## src/rtl/dmem_pkg.sv

```systemverilog
// dmem_pkg: shared depth default, clear-sequencer state encoding and requester ids
package dmem_pkg;
  localparam int DEPTH_DEF = 64;
  typedef enum logic {IDLE, CLEAR} clr_state_t;
  localparam logic REQ_CPU = 1'b0;
  localparam logic REQ_DMA = 1'b1;
endpackage

```

## src/rtl/dmem_port_arbiter_if.sv

```systemverilog
// dmem_port_arbiter_if: one requester port (valid/we/addr/wdata -> ready, rsp_valid/rsp_rdata/rsp_err); master=requester, slave=arbiter
interface dmem_port_arbiter_if #(
  parameter int DATA_W = 32,
  parameter int ADDR_W = 32
);
  logic valid;
  logic we;
  logic [ADDR_W-1:0] addr;
  logic [DATA_W-1:0] wdata;
  logic ready;
  logic rsp_valid;
  logic [DATA_W-1:0] rsp_rdata;
  logic rsp_err;
  modport master (output valid, we, addr, wdata, input ready, rsp_valid, rsp_rdata, rsp_err);
  modport slave (input valid, we, addr, wdata, output ready, rsp_valid, rsp_rdata, rsp_err);
endinterface

```

## src/rtl/dmem_clear_seq.sv

```systemverilog
// dmem_clear_seq: on start walks addr 0..DEPTH-1 one per cycle with busy high (clk, reset, start -> busy, addr)
module dmem_clear_seq
  import dmem_pkg::*;
#(
  parameter int DEPTH = DEPTH_DEF,
  localparam int AW = DEPTH > 1 ? $clog2(DEPTH) : 1
) (
  input  logic          clk,
  input  logic          reset,
  input  logic          start,
  output logic          busy,
  output logic [AW-1:0] addr
);
  clr_state_t state;
  always_ff @(posedge clk)
    if (reset) begin
      state <= IDLE;
      busy <= 1'b0;
      addr <= '0;
    end else if (state == IDLE) begin
      if (start) begin
        state <= CLEAR;
        busy <= 1'b1;
        addr <= '0;
      end
    end else if (addr == AW'(DEPTH - 1)) begin
      state <= IDLE;
      busy <= 1'b0;
    end else begin
      addr <= addr + 1'b1;
    end
endmodule

```

## src/rtl/dmem_port_arbiter.sv

```systemverilog
// dmem_port_arbiter: shares one data-memory port between cpu and dma requesters (CPU priority, starvation guard) plus a zeroing clear sequencer (clk, reset, cpu/dma ports, clr_start/clr_busy, mem_*)
module dmem_port_arbiter
  import dmem_pkg::*;
#(
  parameter int DATA_W = 32,
  parameter int ADDR_W = 32,
  parameter int DEPTH = DEPTH_DEF,
  parameter int STARVE_LIMIT = 4,
  localparam int AW = DEPTH > 1 ? $clog2(DEPTH) : 1,
  localparam int SW = $clog2(STARVE_LIMIT + 1)
) (
  input  logic              clk,
  input  logic              reset,
  dmem_port_arbiter_if.slave cpu,
  dmem_port_arbiter_if.slave dma,
  input  logic              clr_start,
  output logic              clr_busy,
  output logic [ADDR_W-1:0] mem_addr,
  output logic [DATA_W-1:0] mem_wdata,
  output logic              mem_read,
  output logic              mem_write,
  input  logic [DATA_W-1:0] mem_rdata
);
  logic [AW-1:0] clr_addr;
  logic [SW-1:0] starve;
  logic idle, clearing, cpu_gnt, dma_gnt, sel, sel_we, ok;
  logic [ADDR_W-1:0] sel_addr;
  logic [DATA_W-1:0] sel_wdata;
  dmem_clear_seq #(.DEPTH(DEPTH)) u_clr (
    .clk(clk),
    .reset(reset),
    .start(clr_start),
    .busy(clr_busy),
    .addr(clr_addr)
  );
  always_comb begin
    idle = !reset && !clr_busy && !clr_start;
    clearing = clr_busy && !reset;
    dma_gnt = idle && dma.valid && (!cpu.valid || starve == SW'(STARVE_LIMIT));
    cpu_gnt = idle && cpu.valid && !dma_gnt;
    sel = dma_gnt ? REQ_DMA : REQ_CPU;
    sel_we = sel == REQ_DMA ? dma.we : cpu.we;
    sel_addr = sel == REQ_DMA ? dma.addr : cpu.addr;
    sel_wdata = sel == REQ_DMA ? dma.wdata : cpu.wdata;
    ok = (cpu_gnt || dma_gnt) && sel_addr < ADDR_W'(DEPTH);
    cpu.ready = cpu_gnt;
    dma.ready = dma_gnt;
    mem_read = ok && !sel_we;
    mem_write = clearing || (ok && sel_we);
    mem_addr = clearing ? ADDR_W'(clr_addr) : ok ? sel_addr : '0;
    mem_wdata = ok ? sel_wdata : '0;
  end
  always_ff @(posedge clk)
    if (reset) begin
      starve <= '0;
      cpu.rsp_valid <= 1'b0;
      cpu.rsp_err <= 1'b0;
      cpu.rsp_rdata <= '0;
      dma.rsp_valid <= 1'b0;
      dma.rsp_err <= 1'b0;
      dma.rsp_rdata <= '0;
    end else begin
      starve <= !dma.valid || dma_gnt ? '0 : cpu_gnt && starve != SW'(STARVE_LIMIT) ? starve + 1'b1 : starve;
      cpu.rsp_valid <= cpu_gnt;
      cpu.rsp_err <= cpu_gnt && !ok;
      cpu.rsp_rdata <= cpu_gnt && mem_read ? mem_rdata : '0;
      dma.rsp_valid <= dma_gnt;
      dma.rsp_err <= dma_gnt && !ok;
      dma.rsp_rdata <= dma_gnt && mem_read ? mem_rdata : '0;
    end
endmodule

```

## src/flat_wrapper.sv

```systemverilog
// flat-port wrapper written by rule: the top's interface ports become plain ports
module dmem_port_arbiter_flat import dmem_pkg::*;
#(
  parameter int DATA_W = 32,
  parameter int ADDR_W = 32,
  parameter int DEPTH = DEPTH_DEF,
  parameter int STARVE_LIMIT = 4,
  localparam int AW = DEPTH > 1 ? $clog2(DEPTH) : 1,
  localparam int SW = $clog2(STARVE_LIMIT + 1)
)
  (clk, reset, clr_start, clr_busy, mem_addr, mem_wdata, mem_read, mem_write, mem_rdata, cpu_valid, cpu_we, cpu_addr, cpu_wdata, cpu_ready, cpu_rsp_valid, cpu_rsp_rdata, cpu_rsp_err, dma_valid, dma_we, dma_addr, dma_wdata, dma_ready, dma_rsp_valid, dma_rsp_rdata, dma_rsp_err);
  dmem_port_arbiter_if #(.DATA_W(DATA_W), .ADDR_W(ADDR_W)) cpu_i ();
  dmem_port_arbiter_if #(.DATA_W(DATA_W), .ADDR_W(ADDR_W)) dma_i ();
  input  logic clk;
  input  logic reset;
  input  logic clr_start;
  output logic clr_busy;
  output logic [ADDR_W-1:0] mem_addr;
  output logic [DATA_W-1:0] mem_wdata;
  output logic mem_read;
  output logic mem_write;
  input  logic [DATA_W-1:0] mem_rdata;
  input wire logic [$bits(cpu_i.valid)-1:0] cpu_valid;
  input wire logic [$bits(cpu_i.we)-1:0] cpu_we;
  input wire logic [$bits(cpu_i.addr)-1:0] cpu_addr;
  input wire logic [$bits(cpu_i.wdata)-1:0] cpu_wdata;
  output wire logic [$bits(cpu_i.ready)-1:0] cpu_ready;
  output wire logic [$bits(cpu_i.rsp_valid)-1:0] cpu_rsp_valid;
  output wire logic [$bits(cpu_i.rsp_rdata)-1:0] cpu_rsp_rdata;
  output wire logic [$bits(cpu_i.rsp_err)-1:0] cpu_rsp_err;
  input wire logic [$bits(dma_i.valid)-1:0] dma_valid;
  input wire logic [$bits(dma_i.we)-1:0] dma_we;
  input wire logic [$bits(dma_i.addr)-1:0] dma_addr;
  input wire logic [$bits(dma_i.wdata)-1:0] dma_wdata;
  output wire logic [$bits(dma_i.ready)-1:0] dma_ready;
  output wire logic [$bits(dma_i.rsp_valid)-1:0] dma_rsp_valid;
  output wire logic [$bits(dma_i.rsp_rdata)-1:0] dma_rsp_rdata;
  output wire logic [$bits(dma_i.rsp_err)-1:0] dma_rsp_err;
  assign cpu_i.valid = cpu_valid;
  assign cpu_i.we = cpu_we;
  assign cpu_i.addr = cpu_addr;
  assign cpu_i.wdata = cpu_wdata;
  assign cpu_ready = cpu_i.ready;
  assign cpu_rsp_valid = cpu_i.rsp_valid;
  assign cpu_rsp_rdata = cpu_i.rsp_rdata;
  assign cpu_rsp_err = cpu_i.rsp_err;
  assign dma_i.valid = dma_valid;
  assign dma_i.we = dma_we;
  assign dma_i.addr = dma_addr;
  assign dma_i.wdata = dma_wdata;
  assign dma_ready = dma_i.ready;
  assign dma_rsp_valid = dma_i.rsp_valid;
  assign dma_rsp_rdata = dma_i.rsp_rdata;
  assign dma_rsp_err = dma_i.rsp_err;
  dmem_port_arbiter #(.DATA_W(DATA_W), .ADDR_W(ADDR_W), .DEPTH(DEPTH), .STARVE_LIMIT(STARVE_LIMIT)) u_core (.clk(clk), .reset(reset), .cpu(cpu_i), .dma(dma_i), .clr_start(clr_start), .clr_busy(clr_busy), .mem_addr(mem_addr), .mem_wdata(mem_wdata), .mem_read(mem_read), .mem_write(mem_write), .mem_rdata(mem_rdata));
endmodule
```

## config.mk

```make
export PLATFORM = ihp-sg13g2
export DESIGN_NAME = dmem_port_arbiter_flat
export DESIGN_NICKNAME = d
export VERILOG_FILES = /design/src/rtl/dmem_pkg.sv /design/src/rtl/dmem_port_arbiter_if.sv /design/src/rtl/dmem_clear_seq.sv /design/src/rtl/dmem_port_arbiter.sv /design/src/flat_wrapper.sv
export SDC_FILE = /design/constraint.sdc
export NUM_CORES = 1
export LEC_CHECK = 0
export BUFFER_PORTS_ARGS = -buffer_cell sg13g2_buf_2
export CAP_MARGIN = 20
export CORE_MARGIN = 20
export CORE_UTILIZATION = 40
export DETAILED_ROUTE_END_ITERATION = 7
export HOLD_SLACK_MARGIN = 0.02
export PLACE_DENSITY_LB_ADDON = 0.2
export SYNTH_ARGS = -nofsm -noshare
export SYNTH_HDL_FRONTEND = slang
export SYNTH_HIERARCHICAL = 1
export SYNTH_SLANG_ARGS = --single-unit
```

## constraint.sdc

```tcl
create_clock -name clk -period 2.5 [get_ports clk]
set_input_delay 0.125 -clock clk [delete_from_list [all_inputs] [get_ports clk]]
set_output_delay 0.125 -clock clk [all_outputs]
set_load 0.01 [all_outputs]
```

# Word-level counts from Yosys, hierarchy flattened
# Cells that the tools add are included.
word_totals:
  wordCells: 69
  out_inout_bits: 137
  inputBits: 167
  ff_bits: 79
classes:
  reduce_logical: 33
  n_lt_le_gt_ge: 1
  mux: 16
  addsub: 2
  bitwise: 2
  eq_ne: 5
op_table:
  columns: ["cell", "count"]
  rows:
  - ["$mux W32", 5]
  - ["$lt A32 B7 Y1 const B", 1]
  - ["$mux W6", 3]
  - ["$logic_and A1 B1 Y1", 15]
  - ["$logic_not A1 Y1", 8]
  - ["$mux W1", 8]
  - ["$add A6 B1 Y6 const B", 1]
  - ["$eq A6 B6 Y1 const B", 1]
  - ["$reduce_or A2 Y1", 3]
  - ["$logic_or A1 B1 Y1", 4]
  - ["$reduce_and A2 Y1", 2]
  - ["$add A3 B1 Y3 const B", 1]
  - ["$eq A3 B3 Y1 const B", 1]
  - ["$ne A3 B3 Y1 const B", 1]
  - ["$ne A2 B1 Y1 const B", 1]
  - ["$ne A2 B2 Y1 const B", 1]
  - ["$not A1 Y1", 2]
  - ["$reduce_bool A2 Y1", 1]

# Depth between registers and ports, before layout
# Gate-level depths: netlist of the first run.
logic_depth:
  ltp_word: 13
  mapped_depth: 7
  mapped_depth_nobuf: 6

# Hierarchy
# The synthesis of the first run kept the hierarchy.
by_module_without_submodules:
  columns: ["module", "seq_area_each_um2", "area_each_um2", "cells_each", "instances"]
  rows:
  - ["dmem_port_arbiter", 3478.2, 5954.8, 359, 1]
  - ["dmem_clear_seq", 391.9, 705.8, 42, 1]

# Worst setup path after synthesis of the first run
# OpenSTA, ideal clock, no wires.
synth_timing:
  path_kind: "reg2out"
  startpoint: "reg u_core.u_clr.busy"
  endpoint: "out mem_wdata[21]"
  stages_incl_launch_ff: 8
  arrival_ns: 1.163
  n_path_buf: 2
  setup_slack_ns: 1.212
  required_time_ns: 2.375
  cell_sequence: "dfrbpq_1 nor3_1 buf_1 nand2_1 a21oi_2 nand2_1 buf_1 o21ai_1"
synth_between:
  elab_chain_len: 10
  elab_cells_between_ends: 15
  classes_between: "order compare (1); mux (4); reduce/logical (10)"
synth_rtl:
  columns: ["element", "line_no", "rtl"]
  rows:
  - ["from (decl)", "dmem_clear_seq.sv:11", "output logic busy,"]
  - ["from (signal assigned)", "dmem_clear_seq.sv:18", "busy <= 1'b0;"]
  - ["from (signal assigned)", "dmem_clear_seq.sv:23", "busy <= 1'b1;"]
  - ["from (signal assigned)", "dmem_clear_seq.sv:28", "busy <= 1'b0;"]
  - ["$logic_not A1 Y1 *", "dmem_port_arbiter.sv:37", "idle = !reset && !clr_busy && !clr_start;"]
  - ["$logic_and A1 B1 Y1 * (2 in series)", "dmem_port_arbiter.sv:37", null]
  - ["$logic_and A1 B1 Y1 (2 in series)", "dmem_port_arbiter.sv:39", "dma_gnt = idle && dma.valid && (!cpu.valid || starve == SW'(STARVE_LIMIT));"]
  - ["$logic_not A1 Y1", "dmem_port_arbiter.sv:40", "cpu_gnt = idle && cpu.valid && !dma_gnt;"]
  - ["$logic_and A1 B1 Y1 *", "dmem_port_arbiter.sv:40", null]
  - ["named net cpu_ready", "flat_wrapper.sv:27", "output wire logic [$bits(cpu_i.ready)-1:0] cpu_ready;"]
  - ["$logic_or A1 B1 Y1 *", "dmem_port_arbiter.sv:45", "ok = (cpu_gnt || dma_gnt) && sel_addr < ADDR_W'(DEPTH);"]
  - ["$logic_and A1 B1 Y1 *", "dmem_port_arbiter.sv:45", null]
  - ["$mux W32 *", "dmem_port_arbiter.sv:51", "mem_wdata = ok ? sel_wdata : '0;"]
  - ["to (decl)", "flat_wrapper.sv:19", "output logic [DATA_W-1:0] mem_wdata;"]
# The timed path passes the listed nets; every way through them passes the cells marked *.

# Worst setup path after layout of the first run
layout_timing:
  startpoint: "reg u_core.starve[1]"
  endpoint: "out mem_wdata[15]"
layout_between:
  elab_chain_len: 8
  elab_cells_between_ends: 12
  classes_between: "order compare (1); eq/ne (1); mux (4); reduce/logical (6)"
layout_rtl:
  columns: ["element", "line_no", "rtl"]
  rows:
  - ["from (decl)", "dmem_port_arbiter.sv:25", "logic [SW-1:0] starve;"]
  - ["from (signal assigned)", "dmem_port_arbiter.sv:63", "starve <= !dma.valid || dma_gnt ? '0 : cpu_gnt && starve != SW'(STARVE_LIMIT) ? starve + 1'b1 : starve;"]
  - ["$eq A3 B3 Y1 *", "dmem_port_arbiter.sv:39", null]
  - ["$logic_or A1 B1 Y1 *", "dmem_port_arbiter.sv:39", null]
  - ["$logic_and A1 B1 Y1 *", "dmem_port_arbiter.sv:39", null]
  - ["$mux W1 / $logic_not A1 Y1 (equally long branches)", "dmem_port_arbiter.sv:41, dmem_port_arbiter.sv:40", null]
  - ["$mux W32 / $logic_and A1 B1 Y1 (equally long branches)", "dmem_port_arbiter.sv:43, dmem_port_arbiter.sv:40", null]
  - ["$lt A32 B7 Y1 / $logic_or A1 B1 Y1 (equally long branches)", "dmem_port_arbiter.sv:45", null]
  - ["$logic_and A1 B1 Y1", "dmem_port_arbiter.sv:45", null]
  - ["$mux W32 *", "dmem_port_arbiter.sv:51", null]
# Every way passes the cells marked *; elsewhere a longest branch is shown, timed or not.

==> results of run 1 <==
-- cells in the mapped netlist --
| cell type | instances | area share |
|---|---|---|
| sg13g2_tielo | 1 | 0.0011 |
| sg13g2_dfrbpq_1 | 79 | 0.58 |
| sg13g2_and2_1 | 69 | 0.094 |
| sg13g2_nor2_1 | 10 | 0.011 |
| sg13g2_buf_2 | 2 | 0.0027 |
| sg13g2_xor2_1 | 2 | 0.0044 |
| sg13g2_nor4_2 | 2 | 0.0065 |
| sg13g2_nand4_1 | 4 | 0.0065 |
| sg13g2_a22oi_1 | 1 | 0.0016 |
| sg13g2_tiehi | 2 | 0.0022 |
| sg13g2_nor3_1 | 6 | 0.0082 |
| sg13g2_a21oi_1 | 14 | 0.019 |
| sg13g2_nand2_1 | 12 | 0.013 |
| sg13g2_nand3_1 | 38 | 0.052 |
| sg13g2_or2_1 | 1 | 0.0014 |
| sg13g2_and4_1 | 10 | 0.022 |
| sg13g2_a21oi_2 | 1 | 0.0022 |
| sg13g2_o21ai_1 | 42 | 0.057 |
| sg13g2_and3_1 | 1 | 0.0019 |
| sg13g2_buf_1 | 44 | 0.048 |
| sg13g2_inv_1 | 38 | 0.031 |
| sg13g2_nand2b_1 | 4 | 0.0054 |
| sg13g2_nor2b_1 | 5 | 0.0068 |
| sg13g2_and2_2 | 1 | 0.0016 |
| sg13g2_nor4_1 | 12 | 0.020 |
-- power by group through the flow --
| stage | Combinational, mW | Sequential (mW) | Clock [mW] |
|---|---|---|---|
| 6_report | 0.188 | 1.72 | 0.805 |
| 3_5_place_dp | 0.147 | 1.74 | 0 |
| 2_1_floorplan | 0.0551 | 1.74 | 0 |
| 3_3_place_gp | 0.143 | 1.74 | 0 |
| 5_1_grt | 0.205 | 1.72 | 0.876 |
| 4_1_cts | 0.180 | 1.72 | 0.829 |
-- worst register-to-register path: stages, from the launching register on --
cell,delay [ns]
sg13g2_dfrbpq_1,0.20
sg13g2_nor3_1,0.28
sg13g2_nand2_1,0.20
sg13g2_nor4_2,0.37
sg13g2_buf_2,0.21
sg13g2_buf_1,0.17
sg13g2_and2_1,0.13
-- metrics by stage --
| stage | instances | cell area (um2) | power [mW] | hold WS [ns] | setup WS, ns |
|---|---|---|---|---|---|
| finish | 810 | 10700 | 2.71 | 0.0390 | 0.328 |
| global route | 810 | 10700 | 2.80 | 0.0342 | 0.137 |
| CTS | 809 | 10700 | 2.73 | 0.0286 | 0.204 |
| detailed placement | 758 | 9750 | 1.88 | 0.281 | 0.566 |
| global placement | 758 | 9750 | 1.88 | 0.281 | 0.669 |
| floorplan | 503 | 7400 | 1.79 | 0.178 | 1.21 |
-- repair_timing --
action | CTS | global route
setup buffers | 0 | 1
hold endpoints to repair | 67 | 0
setup endpoints to repair | 0 | 7
hold buffers | 33 | 0
-- path summary, 6_finish.rpt --
kind | start | endpoint | slack [ns] | depth (start not counted)
worst max-delay path | u_core/starve[1] | mem_wdata[15] | 0.33 | 10
worst max register to register | u_core/u_clr/busy | u_core/cpu.rsp_rdata[14] | 0.82 | 6
worst min register to register | u_core/starve[2] | u_core/starve[2] | 0.34 | 2
worst min-delay path | cpu_valid | u_core/cpu.rsp_valid | 0.04 | 3
-- layout make-up --
| class | count | share of cell area |
|---|---|---|
| Sequential cell | 79 | 0.362 |
| Clock buffer | 17 | 0.0366 |
| Clock inverter | 1 | 0.000509 |
| Tie cell | 105 | 0.0712 |
| Timing Repair Buffer | 335 | 0.302 |
| Inverter | 38 | 0.0193 |
| Multi-Input combinational cell | 235 | 0.208 |
-- flip-flops by register name (all words and copies together) (netlist names) --
register / cells
u_core/cpu.rsp_rdata: 32
u_core/dma.rsp_rdata: 32
u_core/u_clr/addr: 6
u_core/starve: 3
u_core/cpu.rsp_err: 1
u_core/cpu.rsp_valid: 1
u_core/dma.rsp_err: 1
u_core/dma.rsp_valid: 1
u_core/u_clr/busy: 1
u_core/u_clr/state: 1
-- cells by family after synthesis --
family | synth area share
other cells | 0.00327
compound gates | 0.0801
flops | 0.581
buf+inv | 0.0817
simple gates | 0.250
xor+xnor | 0.00436
-- routing by layer --
layer / vias up / global-route usage / routed length [um] / part of all wire
Metal1: 2080 / - / - / -
Metal2: 1724 / 0.253 / 11200 / 0.51
Metal3: 88 / 0.169 / 10300 / 0.46
Metal4: 2 / 0.00353 / 576 / 0.026
Metal5: - / 0 / 1 / 0.000045
==> results.toml, run 1 <==
[clock_network]
cts_buffer_depth = 2
cts_tree = "built"
tritoncts.num_buffers = 17
h-tree-depth = 4
ctsRootBufferMaster = "sg13g2_buf_4"
clkLatencyLatePin_ns = 0.33
path_clk_slew_ns = 0.03
cts_resized = 0
tritoncts_num_sinks = 79

[timing]
fanout_violations = 1
setup_viol_count_final = 0
finalCritPeriodShare = 0.869
timing.final.hold_violations = 0
timing.setup.tns_ns = 0
fin_crit_ns = 2.17
slew-limit-headroom = 0.848
timing.final.max_slew_violations = 0
worst_slew_pin_slew_ns = 0.382
timing.clock.skew_ns = 0.00421
rsz0062_at_grt = "false"
max_clock_freq_ghz = 0.461

[grt]
largest_net_degree_at_the_start_of_global_routing = 17
grt_pass1_vias = 4032
antenna_found_initial = 0
grt_pass1_wl_um = 31700
grtUsageTotal = 0.104
residual_overflow_from_global_routing = 0

[yosys]
synth_warnings = 5
synth_seq_area_share = 0.581
cell_count_after_synthesis = 401
yosys_register_bits = 79
mappedNetlistArea_mm2 = 0.00666
yosysUniqueCellTypes = 25
syn_avg_cell_area_um2 = 16.6

[finish]
mostFrequentLayoutCell = "sg13g2_buf_2"
design.final.nets = 978
final-seq-area_mm2 = 0.00387
post-route-util = 0.667
layout-area-overhead-vs-synth_pct = 60.6
final_layout_size_suffix_gt1_frac = 0.369
antenna_cells_inserted = 0
highest_count_cells_in_the_layout_ignoring_fill_and_taps = "sg13g2_buf_2 (278), sg13g2_dfrbpq_1 (79), sg13g2_tiehi (79)"
fillCellCount = 793
multi_input_area_mm2 = 0.00222

[outcome]
run_status = "complete, but fails checks"
violations = "fanout limit"

[critical_path]
cp_data_arrival_time_ns = 2.05
cpMaxStageDelayCell = "sg13g2_nand3_1"
crit_buf_inv = 5
crit_chain = "nand2b_1, o21ai_1, buf_1, nand3_1, inv_1, buf_1, buf_1, nand3_1, o21ai_1, buf_2"
critical_path_peak_fanout = 8
critical-path-top-cell-by-count = "sg13g2_buf_1"
cpPeakStageDelay_ns = 0.24
startpoint_kind_of_the_worst_setup_timing_path = "flop"
worst_path_dominant_cell_family = "buffers and inverters"
setup.worst_path.class = "flop to primary output"
critical_path_required_ns = 2.38
worstSetupEndpointType = "primary output"

[power_and_ir_drop]
switchingPower_mw = 0.406
cellLeakagePower_nw = 412
clockPowerShare = 0.297
ir_drop_v = 0.00355
pwr-share-comb = 0.069
netSwitchingFraction = 0.150
power-per-cell-area_mw_per_mm2 = 254
intPower_mw = 2.31
fraction_of_power_consumed_by_sequential_logic = 0.634

[floorplan]
die_footprint_mm2 = 0.0286
floorplan.tapcells = 0
core_region_area_mm2 = 0.0160
die_w_um = 169
io_pins = 304
initial_utilization = 0.415
rows = 33
die_h_um = 169

[drt]
detail_route.wl_per_cell_um = 27.2
remaining_drc_errors = 0
drtPass1Iterations = 4
detail_route.vias_per_cell = 4.81
total_wire_length_um = 22100
route.vias.total = 3894
detail_route.iter0.violations = 210
antenna_left = 0

[worst_hold_path]
hold_class = "input pin to flop"

[job]
maxCapViolations = 0

[placed_design]
routabilityCongestion = 0.729
buffer_ports.inserted = 277
hpwlAfterDp_um = 18400
(Power assumes the default switching activity.)
==> inputs of run 2 (changes only) <==
CTS_CLUSTER_DIAMETER = 120   (was unset)
clock period = 2.6 ns   (was 2.5 ns; I/O delays follow)
==> results.toml, run 2 (synthesis results as in run 1) <==
[drt]
remaining_drc_errors = 0
detail_route.wl_per_cell_um = 27.5
route.vias.total = 3965
detailroute.wirelength.metal4_um = 667
metal3_wire_length_um = 10400
antenna_left = 0
drtPass1Iterations = 4
total_wire_length_um = 22400
detail_route.vias_per_cell = 4.87
route.top_layer_used = "Metal4"
detail_route.iter0.violations = 244
metal2Wirelength_um = 11400

[power_and_ir_drop]
netSwitchingFraction = 0.150
ir_drop_v = 0.00376
cellLeakagePower_nw = 403
power-per-cell-area_mw_per_mm2 = 243
clockPowerShare = 0.296
pwr-share-comb = 0.070
switchingPower_mw = 0.390
fraction_of_power_consumed_by_sequential_logic = 0.634
intPower_mw = 2.22

[timing]
slew-limit-headroom = 0.827
finalCritPeriodShare = 0.881
timing.final.max_slew_violations = 0
fin_crit_ns = 2.29
timing.setup.tns_ns = 0
timing.final.hold_violations = 0
worst_slew_pin_slew_ns = 0.434
fanout_violations = 1
setup_viol_count_final = 0
rsz0062_at_grt = "false"
timing.clock.skew_ns = 0.00388
max_clock_freq_ghz = 0.437

[finish]
fillCellCount = 813
final_layout_size_suffix_gt1_frac = 0.366
layout-area-overhead-vs-synth_pct = 61.3
post-route-cell-area_mm2 = 0.0107
highest_count_cells_in_the_layout_ignoring_fill_and_taps = "sg13g2_buf_2 (277), sg13g2_dfrbpq_1 (79), sg13g2_tiehi (79)"
mostFrequentLayoutCell = "sg13g2_buf_2"
layout_top_registers = "u_core/cpu.rsp_rdata (32), u_core/dma.rsp_rdata (32), u_core/u_clr/addr (6)"
design.final.nets = 982
antenna_cells_inserted = 0

[critical_path]
setup.worst_path.class = "flop to primary output"
crit_chain = "nand2b_1, o21ai_1, nand3_1, inv_1, buf_1, buf_1, buf_1, nand3_1, o21ai_1, buf_2"
critical-path-top-cell-by-count = "sg13g2_buf_1"
worstSetupEndpointType = "primary output"
startpoint_kind_of_the_worst_setup_timing_path = "flop"
critical_path_required_ns = 2.47
worst_path_dominant_cell_family = "buffers and inverters"
critical_path_peak_fanout = 8
crit_buf_inv = 5
cp_data_arrival_time_ns = 2.16
cpPeakStageDelay_ns = 0.30
cpMaxStageDelayCell = "sg13g2_nand3_1"

[clock_network]
clkLatencyLatePin_ns = 0.32
cts_resized = 0
h-tree-depth = 4
cts_buffer_depth = 2
ctsRootBufferMaster = "sg13g2_buf_4"
tritoncts_num_sinks = 79
path_clk_slew_ns = 0.03
cts_tree = "built"
tritoncts.num_buffers = 17

[job]
maxCapViolations = 0

[placed_design]
routabilityCongestion = 0.742
placement.cell_area_mm2 = 0.00977
buffer_ports.inserted = 277
hpwlAfterDp_um = 18800

[floorplan]
die_w_um = 169
die_h_um = 169
rows = 33
io_pins = 304
floorplan.tapcells = 0
initial_utilization = 0.415
core_region_area_mm2 = 0.0160
die_footprint_mm2 = 0.0286

[worst_hold_path]
hold_class = "input pin to flop"

[grt]
residual_overflow_from_global_routing = 0
largest_net_degree_at_the_start_of_global_routing = 17
grt_pass1_wl_um = 32400
grt_pass1_vias = 4109
antenna_found_initial = 0
grtUsageTotal = 0.105

[outcome]
violations = "fanout limit"
run_status = "complete, but fails checks"
## run 2: cell count changes in the layout (fill, tap and decap cells not counted)
| cell | before | now |
|---|---|---|
| sg13g2_buf_1 | 24 | 27 |
| sg13g2_dlygate4sd3_1 | 33 | 35 |
| sg13g2_buf_2 | 278 | 277 |
## run 2: repair_timing
| item | CTS | global route |
|---|---|---|
| setup buffers | 0 | 0 |
| hold buffers | 35 | 0 |
| endpoints found under the hold margin | 66 | 0 |
## run 2: final cells by class
class | count | area [um2] | area share
repair buffers | 339 | 3280 | 0.305
clock inverters | 1 | 5.44 | 0.000507
tie cells | 105 | 762 | 0.0709
clock buffers | 17 | 392 | 0.0365
inverters | 38 | 207 | 0.0193
multi-input cells | 235 | 2220 | 0.207
flip-flops and latches | 79 | 3870 | 0.360
## run 2: final timing paths
path | cells past startpoint | slack, ns | from | end
setup / recovery | 10 | 0.31 | u_core/starve[1] | mem_wdata[27]
hold / removal | 3 | 0.08 | cpu_we | u_core/cpu.rsp_rdata[8]
setup reg to reg | 6 | 0.78 | u_core/starve[1] | u_core/dma.rsp_rdata[15]
hold reg to reg | 2 | 0.35 | u_core/u_clr/addr[4] | u_core/u_clr/addr[4]
## run 2: through the flow
| stage | cells | hold slack (ns) | power [mW] | setup WS [ns] | utilization |
|---|---|---|---|---|---|
| after floorplan | 503 | 0.183 | 1.72 | 1.31 | - |
| after global placement | 761 | 0.286 | 1.81 | 0.801 | 0.609 |
| after detailed placement | 761 | 0.287 | 1.81 | 0.660 | 0.609 |
| after CTS | 814 | 0.0695 | 2.62 | 0.307 | 0.669 |
| after global routing | 814 | 0.0743 | 2.69 | 0.0828 | 0.669 |
| final | 814 | 0.0823 | 2.61 | 0.309 | 0.669 |
## run 2: power by group through the flow
stage | sequential [mW] | clock, mW | combinational (mW)
after floorplan | 1.67 | 0 | 0.0530
after detailed placement | 1.67 | 0 | 0.144
after global routing | 1.65 | 0.838 | 0.200
final | 1.65 | 0.772 | 0.183
after global placement | 1.67 | 0 | 0.139
after CTS | 1.65 | 0.794 | 0.176
## run 2: worst register-to-register path: stages (launching register included)
cell             delay (ns)
sg13g2_dfrbpq_1        0.19
sg13g2_nand2b_1        0.11
sg13g2_o21ai_1         0.27
sg13g2_nand3_1         0.30
sg13g2_nor4_2          0.44
sg13g2_buf_1           0.25
sg13g2_and2_1          0.13
## run 2: layer usage
metal,vias to the layer above,GRT usage
Metal1,2089,-
Metal2,1757,0.261
Metal4,0,0.00273
Metal5,-,0
Metal3,119,0.168
==> inputs of run 3 (changes only) <==
BUFFER_PORTS_ARGS = unset   (was -buffer_cell sg13g2_buf_2)
CORE_ASPECT_RATIO = 0.75   (was unset)
DONT_BUFFER_PORTS = 1   (was unset)
==> results.toml, run 3 (synthesis results as in run 1) <==
[timing]
timing.final.hold_violations = 0
rsz0062_at_grt = "false"
fanout_violations = 1
max_clock_freq_ghz = 0.435
fin_crit_ns = 2.30
slew-limit-headroom = 0.825
timing.setup.tns_ns = 0
timing.clock.skew_ns = 0.00737
timing.final.max_slew_violations = 0
setup_viol_count_final = 0
worst_slew_pin_slew_ns = 0.439
finalCritPeriodShare = 0.884

[placed_design]
hpwlAfterDp_um = 16400
buffer_ports.inserted = 0
routabilityCongestion = 0.613
dpl.cell_count = 485

[power_and_ir_drop]
ir_drop_v = 0.00328
cellLeakagePower_nw = 503
power-per-cell-area_mw_per_mm2 = 356
total_power_mw = 3.06

[drt]
route.vias.total = 3008
total_wire_length_um = 19600
drtPass1Iterations = 4
detail_route.iter0.violations = 159
detail_route.wl_per_cell_um = 36.3
antenna_left = 0
remaining_drc_errors = 0
detail_route.vias_per_cell = 5.58

[grt]
largest_net_degree_at_the_start_of_global_routing = 17
grt_pass1_wl_um = 27200
grt_pass1_vias = 3027
antenna_found_initial = 0
residual_overflow_from_global_routing = 0
grtUsageTotal = 0.0889

[finish]
layout_top_registers = "u_core/cpu.rsp_rdata (32), u_core/dma.rsp_rdata (32), u_core/u_clr/addr (6)"
final-seq-area_mm2 = 0.00387
highest_count_cells_in_the_layout_ignoring_fill_and_taps = "sg13g2_dfrbpq_1 (79), sg13g2_tiehi (79), sg13g2_and2_1 (69)"
antenna_cells_inserted = 0
layout-area-overhead-vs-synth_pct = 29.3
design.final.nets = 707
final_cell_count_no_fill = 539
final_layout_size_suffix_gt1_frac = 0.0390
fillCellCount = 834
multi_input_area_mm2 = 0.00222

[critical_path]
critical_path_required_ns = 2.47
cpPeakStageDelay_ns = 0.31
setup.worst_path.class = "flop to primary output"
crit_chain = "nor3_1, buf_1, nand2_1, a21oi_2, nand2_1, buf_1, buf_1, buf_1, o21ai_1"
startpoint_kind_of_the_worst_setup_timing_path = "flop"
cp_data_arrival_time_ns = 2.17
critical_path_peak_fanout = 8
cpMaxStageDelayCell = "sg13g2_nor3_1"
worstSetupEndpointType = "primary output"
reg_to_reg_slack_setup_ns = 0.72
critical-path-top-cell-by-count = "sg13g2_buf_1"

[clock_network]
cts_resized = 0
cts_tree = "built"
cts_buffer_depth = 2
h-tree-depth = 4
clkLatencyLatePin_ns = 0.29
ctsRootBufferMaster = "sg13g2_buf_8"
postCtsSetupRepairBufs = 0
tritoncts.num_buffers = 17
tritoncts_num_sinks = 79
path_clk_slew_ns = 0.03
cts.hold.buffers_added = 36

[floorplan]
die_w_um = 189
die_h_um = 152
floorplan.tapcells = 0
rows = 28
die_footprint_mm2 = 0.0287
initial_utilization = 0.423
core_region_area_mm2 = 0.0157
io_pins = 304

[worst_hold_path]
hold_class = "input pin to flop"

[job]
maxCapViolations = 0

[outcome]
run_status = "complete, but fails checks"
violations = "fanout limit"
[run 3: cell count changes in the layout (fill, tap and decap cells not counted)]
cell,delta
sg13g2_buf_4,-1
sg13g2_buf_16,+16
sg13g2_dlygate4sd3_1,+1
sg13g2_buf_2,-277
sg13g2_buf_1,+1
sg13g2_buf_8,-15
[run 3: power breakdown]
part	internal (mW)	total (mW)	switching, mW
clock network	0.920	1.31	0.389
registers	1.65	1.66	0.00517
logic	0.0415	0.0949	0.0533
total	2.61	3.06	0.448
[run 3: worst max-delay path: cells and delay by family (launching register included)]
family / cells / cell delay (ns)
flops: 1 / 0.22
buf+inv: 4 / 0.70
simple gates: 3 / 0.59
compound gates: 2 / 0.36
[run 3: area by class of cell]
type                            instances  share of cell area
Sequential cell                        79               0.450
Timing Repair Buffer                   64              0.0919
Multi-Input combinational cell        235               0.258
Inverter                               38              0.0240
Clock buffer                           17              0.0870
Tie cell                              105              0.0885
Clock inverter                          1            0.000632
[run 3: routing by layer]
metal   up-vias  GRT usage  wire, um
Metal5        -          0       200
Metal2     1374      0.223     10600
Metal1     1533          -         -
Metal4        8          0       504
Metal3       93      0.141      8260
[run 3: path summary, 6_finish.rpt]
path                                            from                  endpoint  depth (start not counted)
worst max-delay path               u_core/u_clr/busy             mem_wdata[19]                          9
worst max register to register     u_core/u_clr/busy  u_core/dma.rsp_rdata[29]                          8
worst min-delay path                       dma_valid        u_core/cpu.rsp_err                          2
worst min register to register  u_core/u_clr/addr[5]      u_core/u_clr/addr[5]                          2
[run 3: through the flow]
stage               instance area [um2]  hold WS (ns)  setup WS [ns]   util
floorplan                          7400         0.183           1.31      -
global placement                   7270         0.187          0.701  0.461
detailed placement                 7270         0.189          0.595  0.461
CTS                                8610        0.0479          0.291  0.547
global route                       8610        0.0455          0.117  0.547
finish                             8610        0.0422          0.301  0.547
